File: config.mk
export PLATFORM = asap7
export DESIGN_NAME = ps2_kbd_ctrl
export DESIGN_NICKNAME = d
export VERILOG_FILES = /design/src/rtl/ps2_kbd_ctrl.sv
export SDC_FILE = /design/constraint.sdc
export NUM_CORES = 1
export LEC_CHECK = 0
export BUFFER_PORTS_ARGS = -buffer_cell BUFx4_ASAP7_75t_R
export CORE_MARGIN = 1
export CORE_UTILIZATION = 25
export CORNER = WC
export DETAILED_ROUTE_END_ITERATION = 8
export HOLD_SLACK_MARGIN = 6.0
export MAX_ROUTING_LAYER = M5
export SYNTH_ARGS = -nofsm -noshare
export SYNTH_HDL_FRONTEND = slang
export SYNTH_SLANG_ARGS = --single-unit
File: constraint.sdc
# times in ps, capacitances in fF
create_clock -name clk -period 930 [get_ports clk]
set_input_delay 93 -clock clk [delete_from_list [all_inputs] [get_ports clk]]
set_output_delay 93 -clock clk [all_outputs]
set_load 2 [all_outputs]
File: src/rtl/ps2_kbd_ctrl.sv
// PS/2 Set-2 keyboard event decoder: parses E0/F0 prefixes from ps2_rx bytes
// and queues {ext, brk, code} events in a first-word-fall-through FIFO.
module ps2_kbd_ctrl #(
  parameter int DEPTH   = 8,
  parameter int TIMEOUT = 100000
) (
  input  logic                     clk,
  input  logic                     reset,
  input  logic                     en,
  output logic                     rx_en,
  input  logic                     rx_done_tick,
  input  logic [7:0]               rx_data,
  output logic                     key_valid,
  output logic [7:0]               key_code,
  output logic                     key_ext,
  output logic                     key_brk,
  input  logic                     key_rd,
  output logic [$clog2(DEPTH):0]   fifo_count,
  output logic                     ovf,
  input  logic                     ovf_clr,
  output logic                     proto_err
);

  localparam int AW = $clog2(DEPTH);
  localparam int TW = $clog2(TIMEOUT + 1);
  localparam logic [AW:0]   FULL_CNT = (AW + 1)'(DEPTH);
  localparam logic [TW-1:0] TMO_LAST = TW'(TIMEOUT - 1);

  typedef enum logic [1:0] {S_IDLE, S_EXT, S_BRK} state_t;

  state_t        state_q, state_d;
  logic          ext_q, ext_d;
  logic [TW-1:0] tmo_q, tmo_d;
  logic          proto_err_q, proto_err_d;
  logic          ovf_q, ovf_d;

  logic          push, push_ext, push_brk;
  logic          accept, timeout, bad_byte;

  logic [9:0]    mem [DEPTH];
  logic [AW-1:0] wptr_q, rptr_q;
  logic [AW:0]   count_q;
  logic          full, empty, pop, wr;
  logic [9:0]    head;

  assign accept   = rx_done_tick & en;
  assign bad_byte = (rx_data == 8'h00) || (rx_data == 8'hFF);
  // A tick in the same cycle as the deadline counts as the awaited byte.
  assign timeout  = (state_q != S_IDLE) && (tmo_q == TMO_LAST) && !accept;

  always_comb begin
    state_d     = state_q;
    ext_d       = ext_q;
    proto_err_d = 1'b0;
    push        = 1'b0;
    push_ext    = 1'b0;
    push_brk    = 1'b0;
    if (accept) begin
      unique case (state_q)
        S_IDLE: begin
          if (rx_data == 8'hE0) begin
            state_d = S_EXT;
            ext_d   = 1'b1;
          end else if (rx_data == 8'hF0) begin
            state_d = S_BRK;
            ext_d   = 1'b0;
          end else if (bad_byte) begin
            proto_err_d = 1'b1;
          end else begin
            push = 1'b1;
          end
        end
        S_EXT: begin
          if (rx_data == 8'hF0) begin
            state_d = S_BRK;
          end else if (rx_data == 8'hE0) begin
            state_d = S_EXT;
          end else if (bad_byte) begin
            state_d     = S_IDLE;
            ext_d       = 1'b0;
            proto_err_d = 1'b1;
          end else begin
            push     = 1'b1;
            push_ext = 1'b1;
            state_d  = S_IDLE;
            ext_d    = 1'b0;
          end
        end
        S_BRK: begin
          state_d = S_IDLE;
          ext_d   = 1'b0;
          if (bad_byte || rx_data == 8'hE0 || rx_data == 8'hF0) begin
            proto_err_d = 1'b1;
          end else begin
            push     = 1'b1;
            push_ext = ext_q;
            push_brk = 1'b1;
          end
        end
        default: state_d = S_IDLE;
      endcase
    end else if (timeout) begin
      state_d     = S_IDLE;
      ext_d       = 1'b0;
      proto_err_d = 1'b1;
    end
  end

  always_comb begin
    if (accept || timeout || state_q == S_IDLE) tmo_d = '0;
    else                                        tmo_d = tmo_q + 1'b1;
  end

  assign full  = (count_q == FULL_CNT);
  assign empty = (count_q == '0);
  assign pop   = key_rd & ~empty;
  // A push into a full FIFO is legal only when the head leaves in the same cycle.
  assign wr    = push & (~full | pop);

  always_comb begin
    ovf_d = ovf_q;
    if (push && full && !pop) ovf_d = 1'b1;
    else if (ovf_clr)         ovf_d = 1'b0;
  end

  always_ff @(posedge clk) begin
    if (reset) begin
      state_q     <= S_IDLE;
      ext_q       <= 1'b0;
      tmo_q       <= '0;
      proto_err_q <= 1'b0;
      ovf_q       <= 1'b0;
      wptr_q      <= '0;
      rptr_q      <= '0;
      count_q     <= '0;
    end else begin
      state_q     <= state_d;
      ext_q       <= ext_d;
      tmo_q       <= tmo_d;
      proto_err_q <= proto_err_d;
      ovf_q       <= ovf_d;
      if (wr)  wptr_q <= wptr_q + 1'b1;
      if (pop) rptr_q <= rptr_q + 1'b1;
      if (wr && !pop)      count_q <= count_q + 1'b1;
      else if (!wr && pop) count_q <= count_q - 1'b1;
    end
  end

  always_ff @(posedge clk) begin
    if (wr && !reset) mem[wptr_q] <= {push_ext, push_brk, rx_data};
  end

  assign head       = mem[rptr_q];
  assign key_valid  = ~empty;
  assign key_code   = key_valid ? head[7:0] : 8'h00;
  assign key_brk    = key_valid & head[8];
  assign key_ext    = key_valid & head[9];
  assign fifo_count = count_q;
  assign ovf        = ovf_q;
  assign proto_err  = proto_err_q;
  assign rx_en      = en & ~full & ~reset;

endmodule

# [Word-level counts from Yosys, hierarchy flattened]
# Memories as Yosys holds them, arrays and structs flattened. A register that Yosys moved wholly into a read port is not among the register bits.
# Index checks and enable logic that the tools add are counted.
[word_totals] register_bits=32 ramBits=80 inputBits=14 out_inout_bits=18 mem_count=1
[classes] add_sub_neg=5 n_eq_ne=11 mux=45 bitwise_logic=11 reduce_logical=26
[mem_list] memory="mem" depth=8 word_bits=10 read_ports=1 rd_ports_with_merged_regs=1 write_ports=1 line_no="40" source="logic [9:0] mem [DEPTH];"
[op_table] op="1-bit 2-to-1 mux" count=30
[op_table] op="8-bit == test (second input constant)" count=3
[op_table] op="17-bit by 1-bit adder with 17-bit output (second input constant)" count=1
[op_table] op="17-bit == test (second input constant)" count=1
[op_table] op="2-bit 2-to-1 mux" count=5
[op_table] op="1-bit case mux with 3 select lines" count=3
[op_table] op="8-bit logical NOT" count=1
[op_table] op="4-bit 2-to-1 mux" count=2
[op_table] op="8-bit 2-to-1 mux" count=1
[op_table] op="2-bit nonzero test" count=4
[op_table] op="1-bit AND" count=7
[op_table] op="1-bit logical AND" count=7
[op_table] op="3-bit by 1-bit adder with 3-bit output (second input constant)" count=2
[op_table] op="3-bit 2-to-1 mux" count=2
[op_table] op="3-bit inequality test (second input constant)" count=2
[op_table] op="1-bit logical OR" count=5
[op_table] op="5-bit AND reduction" count=1
[op_table] op="4-bit by 1-bit adder with 4-bit output (second input constant)" count=1
[op_table] op="4-bit == test (second input constant)" count=1
[op_table] op="1-bit logical NOT" count=4
[op_table] op="4-bit logical NOT" count=1
[op_table] op="4-bit by 1-bit inequality test with 1-bit output (second input constant)" count=1
[op_table] op="4-bit inequality test (second input constant)" count=1
[op_table] op="2-bit case mux with 2 select lines" count=1
[op_table] op="9 further kinds" count=11

# [Logic depth before layout (Yosys ltp)]
# Gate-level depths: netlist of the first run.
[logic_depth] word_depth=12 depth_mapped=11

# [Worst setup path after synthesis of the first run]
# Ideal clock, no wire load.
[synth_timing] kind="input port to flip-flop" startpoint="input rx_data[0]" endpoint="register count_q[2] (netlist: fifo_count[2])" arrival_ps=531.8 slack_ps=368.3 cell_stages=11 n_path_buf=2 path_cell_list="BUFx2 NAND3x1 OA31x2 OAI21x1 BUFx2 NOR2x1 FAx1 OA221x2 OA211x2 OR3x1 AOI21x1"
[synth_via] elab_chain_cells=11 word_cells_on_any_way=21
[synth_lines] element="from (decl)" line_no="12" source="input logic [7:0] rx_data,"
[synth_lines] element="8-bit == test or 8-bit logical NOT (tied branches)" line_no="47" source="assign bad_byte = (rx_data == 8'h00) || (rx_data == 8'hFF);"
[synth_lines] element="1-bit logical OR" line_no="47"
[synth_lines] element="1-bit 2-to-1 mux or 1-bit logical OR (tied branches)" line_no="67, 78, 92"
[synth_lines] element="1-bit 2-to-1 mux, or another cell as far along" line_no="76" source="end else if (rx_data == 8'hE0) begin"
[synth_lines] element="1-bit 2-to-1 mux, on equally long branches" line_no="74, 61, 92"
[synth_lines] element="1-bit case mux with 3 select lines (*)" line_no="59" source="unique case (state_q)"
[synth_lines] element="1-bit 2-to-1 mux (*)" line_no="58" source="if (accept) begin"
[synth_lines] element="1-bit AND (*)" line_no="118" source="assign wr = push & (~full | pop);"
[synth_lines] element="1-bit logical NOT" line_no="145" source="else if (!wr && pop) count_q <= count_q - 1'b1;"
[synth_lines] element="1-bit logical AND" line_no="145"
[synth_lines] element="2-bit nonzero test (no line)"
[synth_lines] element="to (signal assigned)" line_no="144" source="if (wr && !pop) count_q <= count_q + 1'b1;"
[synth_lines] element="to (signal assigned)" line_no="145"
[synth_lines] element="to (decl)" line_no="42" source="logic [AW:0] count_q;"
# Mark *: on every way between the ends. The rest lies on a longest branch, timed or not.
# A chain may end at the register's enable or synchronous reset.

==> results.sh, run 1 <==
export IMPL_die_y_um=20.5
export IMPL_power_density_nw_per_um2=4130
export IMPL_cts_tree="done"
export IMPL_area_growth_pct=11.7
export IMPL_numPortBuffers=31
export IMPL_grt_pass1_vias=5127
export IMPL_crit_arrival_ps=632
export IMPL_ff_latch_area_sq_um=33.6
export IMPL_cts_sinks=115
export IMPL_grt_first_pass_wirelength_um=2830
export IMPL_drv_slew=0
export IMPL_root_buffer="BUFx4"
export IMPL_routedWlPerCell_um=2.27
export IMPL_rows=68
export IMPL_whs_ps=15.2
export IMPL_pin_count=32
export IMPL_p_leak_nw=1200
export IMPL_ant_nets=0
export IMPL_seqPwrFrac_pct=38.4
export IMPL_synth_ff_type="DFFHQNx1"
export IMPL_cts_clk_slew_worst_paths_ps=22
export IMPL_worstMarginPinSlew_ps=237
export IMPL_switching_power_mw=0.108
export IMPL_drive_gt1_share_pct=24.9
export IMPL_postSynthAreaPerCell_sq_um=0.127
export IMPL_wl_um=1880
export IMPL_yosys_warnings=1
export IMPL_place_hpwl_um=1200
export IMPL_finalSetupViolations=0
export IMPL_max_slew_margin_rel_pct=25.9
export IMPL_multi_input_area_sq_um=45.4
export IMPL_postCtsSetupRepairBufs=0
export IMPL_path_class="reg2out"
export IMPL_cts_max_level=4
export IMPL_drc=0
export IMPL_drtIter0Drc=145
export IMPL_yosysTopAreaCellShare_pct=39.1
export IMPL_hold_depth=3
export IMPL_cap_violations=0
export IMPL_vias_per_cell=7.11
export IMPL_hold_viol=0
export IMPL_grtUsageTotal_pct=7.01
export IMPL_hold_path_end="ovf"
export IMPL_synth_seq_area_share_pct=39.1
export IMPL_internal_power_mw=0.287
export IMPL_fin_nets=692
export IMPL_fin_crit_ps=725
export IMPL_detail_route_first_pass_iterations=3
export IMPL_r2r_slack_ps=313
export IMPL_power_mw=0.396
export IMPL_cts_made_buffers=17
export IMPL_ys_types=35
export IMPL_ys_top_cells_by_count="115 x DFFHQNx1, 85 x AO21x1, 85 x AOI21x1, 62 x INVx1, 59 x NAND2x1"
export IMPL_min_path_type="in2reg"
export IMPL_critPathMaxFanout=45
export IMPL_gr_total_overflow=0
export IMPL_clock_latency_ps=123
export IMPL_fin_tns_setup_ps=0
export IMPL_yosys_area_top_type="DFFHQNx1"
export IMPL_ys_async_sr_fraction_pct=0
export IMPL_p_comb_share_pct=22.2
export IMPL_ir_drop_mv=1.35
export IMPL_reg2reg_depth=6
export IMPL_start_util_pct=25.3
export IMPL_synthMostInstantiatedCell="DFFHQNx1"
export IMPL_n_antenna_cell=0
export IMPL_fill_cells=1493
export IMPL_synth_area_sq_um=85.8
export IMPL_num_vias=5871
export IMPL_rsz0062_at_grt="no"
export IMPL_coreArea_sq_um=339
export IMPL_synth_seq_cells=115
export IMPL_status="finished clean"
export IMPL_cp_required_ps=837
export IMPL_switching_share_pct=27.3
export IMPL_start_kind="flip-flop"
export IMPL_clock_path_buffers=2
export IMPL_synthTopCellsByArea="DFFHQNx1 39%, AOI21x1 12%, AO21x1 8.7%"
export IMPL_cp_end_kind="output port"
export IMPL_clock_fmax_mhz=1380
export IMPL_cts_resized=0
export IMPL_synth_nets=688
export IMPL_pwr_share_clk_pct=39.4
export IMPL_r2r_start="fifo_count[1]"
export IMPL_r2r_end="mem[0][7]"
export IMPL_skew_ps=8.54
export IMPL_finalCritPeriodShare_pct=77.9
export IMPL_grt_max_degree=46
export IMPL_dieArea_sq_um=421
export IMPL_hp_start="ovf_clr"
export IMPL_netlist_instances=673
export IMPL_dieWidth_um=20.5
export IMPL_place_gp_congestion=0.582
worst max-delay path by stage:
stage | endpoint | start | slack (ps) | cells past startpoint
after floorplan | fifo_count[2] | rx_data[0] | 368 | 11
after global placement | fifo_count[2] | rx_data[1] | 290 | 10
after detailed placement | fifo_count[2] | rx_data[1] | 286 | 10
after CTS | key_code[0] | flip-flop | 207 | 6
after global routing | key_code[0] | flip-flop | 181 | 6
final | key_code[0] | flip-flop | 205 | 6
what timing repair did:
| item | 4_1_cts | 5_1_grt |
|---|---|---|
| setup endpoints to repair | 0 | 0 |
| endpoints found under the hold margin | 0 | 2 |
| hold buffers | 0 | 1 |
layout by cell type (no fill, tap or decap), types with 2 or more instances in the layout:
| master | synthesis | layout |
|---|---|---|
| AO21x1 | 85 | 85 |
| OR5x1 | 2 | 2 |
| INVx1 | 62 | 62 |
| AND4x1 | 3 | 3 |
| OAI21x1 | 11 | 11 |
| OR5x2 | 2 | 2 |
| NAND2x1 | 59 | 59 |
| INVx5 | 0 | 3 |
| BUFx6f | 3 | 3 |
| NOR2x1 | 8 | 8 |
| AND2x4 | 9 | 9 |
| AO221x1 | 2 | 2 |
| BUFx10 | 0 | 20 |
| NAND3x1 | 4 | 4 |
| OA21x2 | 3 | 3 |
| AND5x1 | 2 | 2 |
| BUFx4f | 0 | 2 |
| OR2x2 | 10 | 10 |
| BUFx24 | 0 | 3 |
| DFFHQNx1 | 115 | 114 |
| AND3x1 | 37 | 37 |
| AND2x2 | 16 | 16 |
| XOR2x2 | 3 | 3 |
| OR4x1 | 6 | 6 |
| BUFx4 | 0 | 32 |
| AOI21x1 | 85 | 85 |
| INVx3 | 0 | 3 |
| OA211x2 | 51 | 51 |
| BUFx2 | 51 | 5 |
| OR3x1 | 33 | 33 |
cell type report:
class                      count  area share (%)
multi-input combinational    442            47.3
sequential                   115            35.0
clock buffer                  26            5.98
timing repair buffer          39            4.14
tap                          136            4.14
inverter                      62            2.83
clock inverter                 6           0.548
power groups by stage:
stage / sequential (mW) / clock, mW / combinational [mW]
global route: 0.153 / 0.161 / 0.0925
floorplan: 0.149 / 0 / 0.0754
global placement: 0.156 / 0 / 0.0877
finish: 0.152 / 0.156 / 0.0877
detailed placement: 0.156 / 0 / 0.0881
CTS: 0.152 / 0.157 / 0.0882
layer usage:
metal | wire length [um] | vias up | global-route usage, %
M1 | - | 2338 | -
M3 | 870 | 265 | 9.86
M5 | 15 | 0 | 1.02
M2 | 832 | 3252 | 13.7
M7 | 0 | - | -
M4 | 159 | 16 | 1.72
M6 | 0 | 0 | -
stage by stage:
step,setup WS [ps],instances,instance area [sq um],utilization (%)
final,205,826,95.8,28.3
after global routing,181,826,95.8,28.3
after CTS,207,825,95.7,28.2
after detailed placement,286,793,89.5,26.4
after global placement,290,793,89.5,26.4
after floorplan,368,673,85.8,-
state kept, by name, indices dropped and copies added (netlist names), named ones only:
| signal | flops |
|---|---|
| fifo_count | 4 |
| ext_q | 1 |
| state_q | 2 |
| ovf | 1 |
| rptr_q | 3 |
| wptr_q | 3 |
| proto_err | 1 |
| tmo_q | 17 |
| mem | 80 |
cell families (layout without fill, tap and decap cells):
logic type	after synthesis	count (layout)	share of synthesized area (%)
buf+inv	116	133	8.01
simple gates	195	195	21.4
flops	115	115	39.1
fa+ha+maj	1	1	0.238
xor+xnor	4	4	0.748
compound gates	242	242	30.5
worst max-delay path, stage by stage (launching register included):
cell and delay [ps]:
DFFHQNx3 188, BUFx6f 87, NAND2x1 21, OA211x2 60, OR3x1 47, AND3x1 36
BUFx4 48
Note: power is estimated with default switching activity, not from simulation.
==> run 2, diff against run 1 <==
Clock period 930 ps to 755 ps, I/O delays scaled along.
==> results.sh, run 2 (synthesis results as in run 1) <==
export IMPL_largest_reg_flops=80
export IMPL_routedWlPerCell_um=2.23
export IMPL_cp_required_ps=680
export IMPL_final_common_cell="DFFHQNx1"
export IMPL_drive_gt1_share_pct=25.7
export IMPL_cts_tree="done"
export IMPL_status="finished clean"
export IMPL_cts_hold_buf=2
export IMPL_gr_total_overflow=0
export IMPL_root_buffer="BUFx4"
export IMPL_path_class="reg2out"
export IMPL_ant_nets=0
export IMPL_cts_made_buffers=17
export IMPL_multi_input_area_sq_um=45.4
export IMPL_area_growth_pct=11.4
export IMPL_cp_end_kind="output port"
export IMPL_grt_first_pass_wirelength_um=2870
export IMPL_regMostFlops="mem"
export IMPL_cts_max_level=4
export IMPL_fin_crit_ps=646
export IMPL_crit_slowest_cell="DFFHQNx3"
export IMPL_fin_nets=699
export IMPL_skew_ps=9.06
export IMPL_power_density_nw_per_um2=4880
export IMPL_finalSetupViolations=0
export IMPL_ir_drop_mv=1.49
export IMPL_critical_path_max_stage_delay_ps=103
export IMPL_drv_slew=0
export IMPL_dieWidth_um=20.5
export IMPL_pin_count=32
export IMPL_crit_arrival_ps=570
export IMPL_drtIter0Drc=130
export IMPL_setup_ws_ps=109
export IMPL_n_antenna_cell=0
export IMPL_start_util_pct=25.3
export IMPL_rsz0062_at_grt="no"
export IMPL_cts_sinks=115
export IMPL_critPathBufInv=2
export IMPL_grtUsageTotal_pct=7.01
export IMPL_clock_latency_ps=123
export IMPL_place_gp_congestion=0.576
export IMPL_clock_path_buffers=2
export IMPL_fin_util_pct=28.2
export IMPL_place_hpwl_um=1210
export IMPL_max_slew_margin_rel_pct=22.8
export IMPL_clock_fmax_mhz=1550
export IMPL_p_leak_nw=1190
export IMPL_layout_common_cells="114 x DFFHQNx1, 85 x AO21x1, 85 x AOI21x1"
export IMPL_vias_per_cell=7.11
export IMPL_fin_tns_setup_ps=0
export IMPL_ff_latch_area_sq_um=33.6
export IMPL_postCtsSetupRepairBufs=0
export IMPL_drc=0
export IMPL_hold_viol=0
export IMPL_path_delay_family="buffers and inverters"
export IMPL_die_y_um=20.5
export IMPL_fill_cells=1481
export IMPL_grt_pass1_vias=5254
export IMPL_cts_resized=0
export IMPL_cts_clk_slew_worst_paths_ps=21
export IMPL_detail_route_first_pass_iterations=4
export IMPL_min_path_type="in2reg"
export IMPL_rows=68
export IMPL_grt_max_degree=81
export IMPL_wl_um=1850
export IMPL_crit_chain="BUFx5 > OA211x2 > OR3x1 > AND3x1 > BUFx4"
export IMPL_cap_violations=0
export IMPL_power_mw=0.466
export IMPL_coreArea_sq_um=339
export IMPL_worstMarginPinSlew_ps=247
export IMPL_numPortBuffers=31
export IMPL_critPathMaxFanout=80
export IMPL_dp_slack_ps=133
export IMPL_num_vias=5922
export IMPL_start_kind="flip-flop"
export IMPL_dieArea_sq_um=421
export IMPL_finalCritPeriodShare_pct=85.5
-- run 2: changes by cell type in the layout (fill, tap and decap cells not counted), sizes merged --
| cell | change |
|---|---|
| INV | +3 |
| BUF | +4 |
-- run 2: power breakdown --
group	switching (mW)	internal [mW]
Sequential	0.0131	0.168
Clock	0.0642	0.107
Combinational	0.0556	0.0571
-- run 2: metal layers --
| metal | share of wire, % | wire [um] | GRT usage, % | vias up |
|---|---|---|---|---|
| M7 | 0 | 0 | - | - |
| M6 | 0 | 0 | - | 0 |
| M5 | 0.97 | 18 | 1.06 | 0 |
| M4 | 7.5 | 139 | 1.51 | 17 |
| M3 | 45 | 843 | 9.72 | 255 |
| M2 | 46 | 853 | 14.0 | 3297 |
| M1 | - | - | - | 2353 |
-- run 2: per-stage QoR --
step,area (sq um),cells,hold WS (ps)
3_3_place_gp,89.9,799,96.1
6_report,95.5,833,12.3
2_1_floorplan,85.8,673,92.9
3_5_place_dp,89.9,799,97.7
4_1_cts,95.5,833,8.63
5_1_grt,95.5,833,7.13
-- run 2: worst reg2reg max path: stages, from the launching register on --
cell	delay, ps
DFFHQNx1	121
NAND3x1	70
OR2x2	61
OA211x2	89
BUFx6f	84
AND2x4	82
AO21x1	38
-- run 2: final cells by class --
class                      instances  area share (%)
tap                              136            4.15
sequential                       115            35.1
inverter                          62            2.84
clock inverter                     9           0.794
multi-input combinational        442            47.5
timing repair buffer              46            4.62
clock buffer                      23            4.98
-- run 2: final timing paths --
check | from | slack (ps) | depth (start not counted) | to
worst max-delay path | flip-flop | 109 | 5 | key_code[2]
worst min-delay path | key_rd | 12 | 3 | fifo_count[3]
worst max register to register | fifo_count[1] | 187 | 6 | mem[3][7]
worst min register to register | rptr_q[1] | 96 | 2 | flip-flop
==> run 3, diff against run 2 <==
Settings changed: CTS_BUF_LIST set to BUFx4_ASAP7_75t_R.
==> results.sh, run 3 (synthesis results as in run 1) <==
export IMPL_routedWlPerCell_um=2.22
export IMPL_placed_cells_incl_taps=799
export IMPL_seqPwrFrac_pct=46.0
export IMPL_cts_tree="done"
export IMPL_path_class="reg2out"
export IMPL_switching_power_mw=0.127
export IMPL_largest_reg_flops=80
export IMPL_max_slew_margin_rel_pct=22.2
export IMPL_power_density_nw_per_um2=4220
export IMPL_power_mw=0.392
export IMPL_pin_count=32
export IMPL_wl_m4_um=145
export IMPL_p_leak_nw=1120
export IMPL_switching_share_pct=32.5
export IMPL_crit_arrival_ps=559
export IMPL_dp_slack_ps=133
export IMPL_n_antenna_cell=0
export IMPL_setup_ws_ps=120
export IMPL_status="finished clean"
export IMPL_cap_violations=0
export IMPL_finalSetupViolations=0
export IMPL_rows=68
export IMPL_critPathMaxFanout=80
export IMPL_cts_max_level=4
export IMPL_ir_drop_mv=1.09
export IMPL_dr_wl_m3_um=841
export IMPL_hold_viol=0
export IMPL_gr_total_overflow=0
export IMPL_wl_um=1850
export IMPL_fin_tns_setup_ps=0
export IMPL_layout_common_cells="114 x DFFHQNx1, 85 x AO21x1, 85 x AOI21x1"
export IMPL_cts_made_buffers=17
export IMPL_p_comb_share_pct=28.9
export IMPL_rsz0062_at_grt="no"
export IMPL_fill_cells=1504
export IMPL_drv_slew=0
export IMPL_vias_per_cell=7.11
export IMPL_dieWidth_um=20.5
export IMPL_area_growth_pct=8.40
export IMPL_fin_cells=833
export IMPL_r2r_slack_ps=184
export IMPL_die_y_um=20.5
export IMPL_cp_end_kind="output port"
export IMPL_cts_sinks=115
export IMPL_fin_crit_ps=635
export IMPL_wirelength_m2_um=837
export IMPL_min_path_type="in2reg"
export IMPL_skew_ps=9.07
export IMPL_grt_first_pass_wirelength_um=2860
export IMPL_drc=0
export IMPL_finalCritPeriodShare_pct=84.1
export IMPL_worstMarginPinSlew_ps=249
export IMPL_clock_path_buffers=2
export IMPL_cp_required_ps=680
export IMPL_place_hpwl_um=1210
export IMPL_start_kind="flip-flop"
export IMPL_ant_nets=0
export IMPL_grt_max_degree=81
export IMPL_root_buffer="BUFx4"
export IMPL_num_vias=5920
export IMPL_grtUsageTotal_pct=6.99
export IMPL_clock_fmax_mhz=1580
export IMPL_clock_latency_ps=109
export IMPL_maxUsedRoutingLayer="M5"
export IMPL_regMostFlops="mem"
export IMPL_coreArea_sq_um=339
export IMPL_detail_route_first_pass_iterations=4
export IMPL_dieArea_sq_um=421
export IMPL_numPortBuffers=31
export IMPL_start_util_pct=25.3
export IMPL_fin_nets=699
export IMPL_place_gp_congestion=0.576
export IMPL_cts_clk_slew_worst_paths_ps=33
export IMPL_internal_power_mw=0.264
export IMPL_drtIter0Drc=120
export IMPL_pwr_share_clk_pct=25.2
export IMPL_grt_pass1_vias=5244
export IMPL_final_common_cell="DFFHQNx1"
export IMPL_drive_gt1_share_pct=25.7
run 3: changes by cell type in the layout (fill, tap and decap cells not counted), sizes merged:
cell	before	now
BUF	69	64
INV	71	76
run 3: worst paths after layout:
kind,to,from,cells past startpoint
min,fifo_count[3],key_rd,3
max reg2reg,mem[6][5],fifo_count[1],6
min reg2reg,flip-flop,rptr_q[1],2
max,key_code[2],flip-flop,5
run 3: repair_timing:
action | 4_1_cts | 5_1_grt
hold endpoints to repair | 4 | 1
endpoints found under the setup margin | 0 | 0
gates resized for setup | 0 | 0
hold buffers | 1 | 1
setup buffers | 0 | 0
run 3: layout make-up:
cell class                      count  area, sq um  area share [%]
Timing Repair Buffer               46         4.42            4.75
Clock buffer                       18         1.84            1.98
Inverter                           62         2.71            2.92
Sequential cell                   115         33.6            36.1
Multi-Input combinational cell    442         45.4            48.8
Clock inverter                     14         1.11            1.19
Tap cell                          136         3.97            4.27
run 3: worst max-delay path: stages, from the launching register on:
cell and delay (ps):
DFFHQNx3 107, BUFx5 98, OA211x2 90, OR3x1 48
AND3x1 30, BUFx4 44
run 3: power groups by stage:
stage	logic [mW]	registers, mW	clock network (mW)
floorplan	0.0927	0.183	0
global placement	0.114	0.186	0
detailed placement	0.114	0.186	0
CTS	0.114	0.180	0.0995
global route	0.120	0.181	0.104
finish	0.113	0.180	0.0987
run 3: through the flow:
| stage | hold WS, ps | util (%) | area, sq um |
|---|---|---|---|
| 3_5_place_dp | 97.7 | 26.5 | 89.9 |
| 4_1_cts | 6.54 | 27.4 | 92.9 |
| 5_1_grt | 15.8 | 27.4 | 93.0 |
| 6_report | 23.2 | 27.4 | 93.0 |
| 2_1_floorplan | 92.9 | - | 85.8 |
| 3_3_place_gp | 96.1 | 26.5 | 89.9 |
run 3: metal layers:
metal  up-vias  GRT usage [%]
M6           0              -
M2        3289           13.8
M4          17           1.58
M1        2353              -
M5           0           1.12
M3         261           9.74
M7           -              -
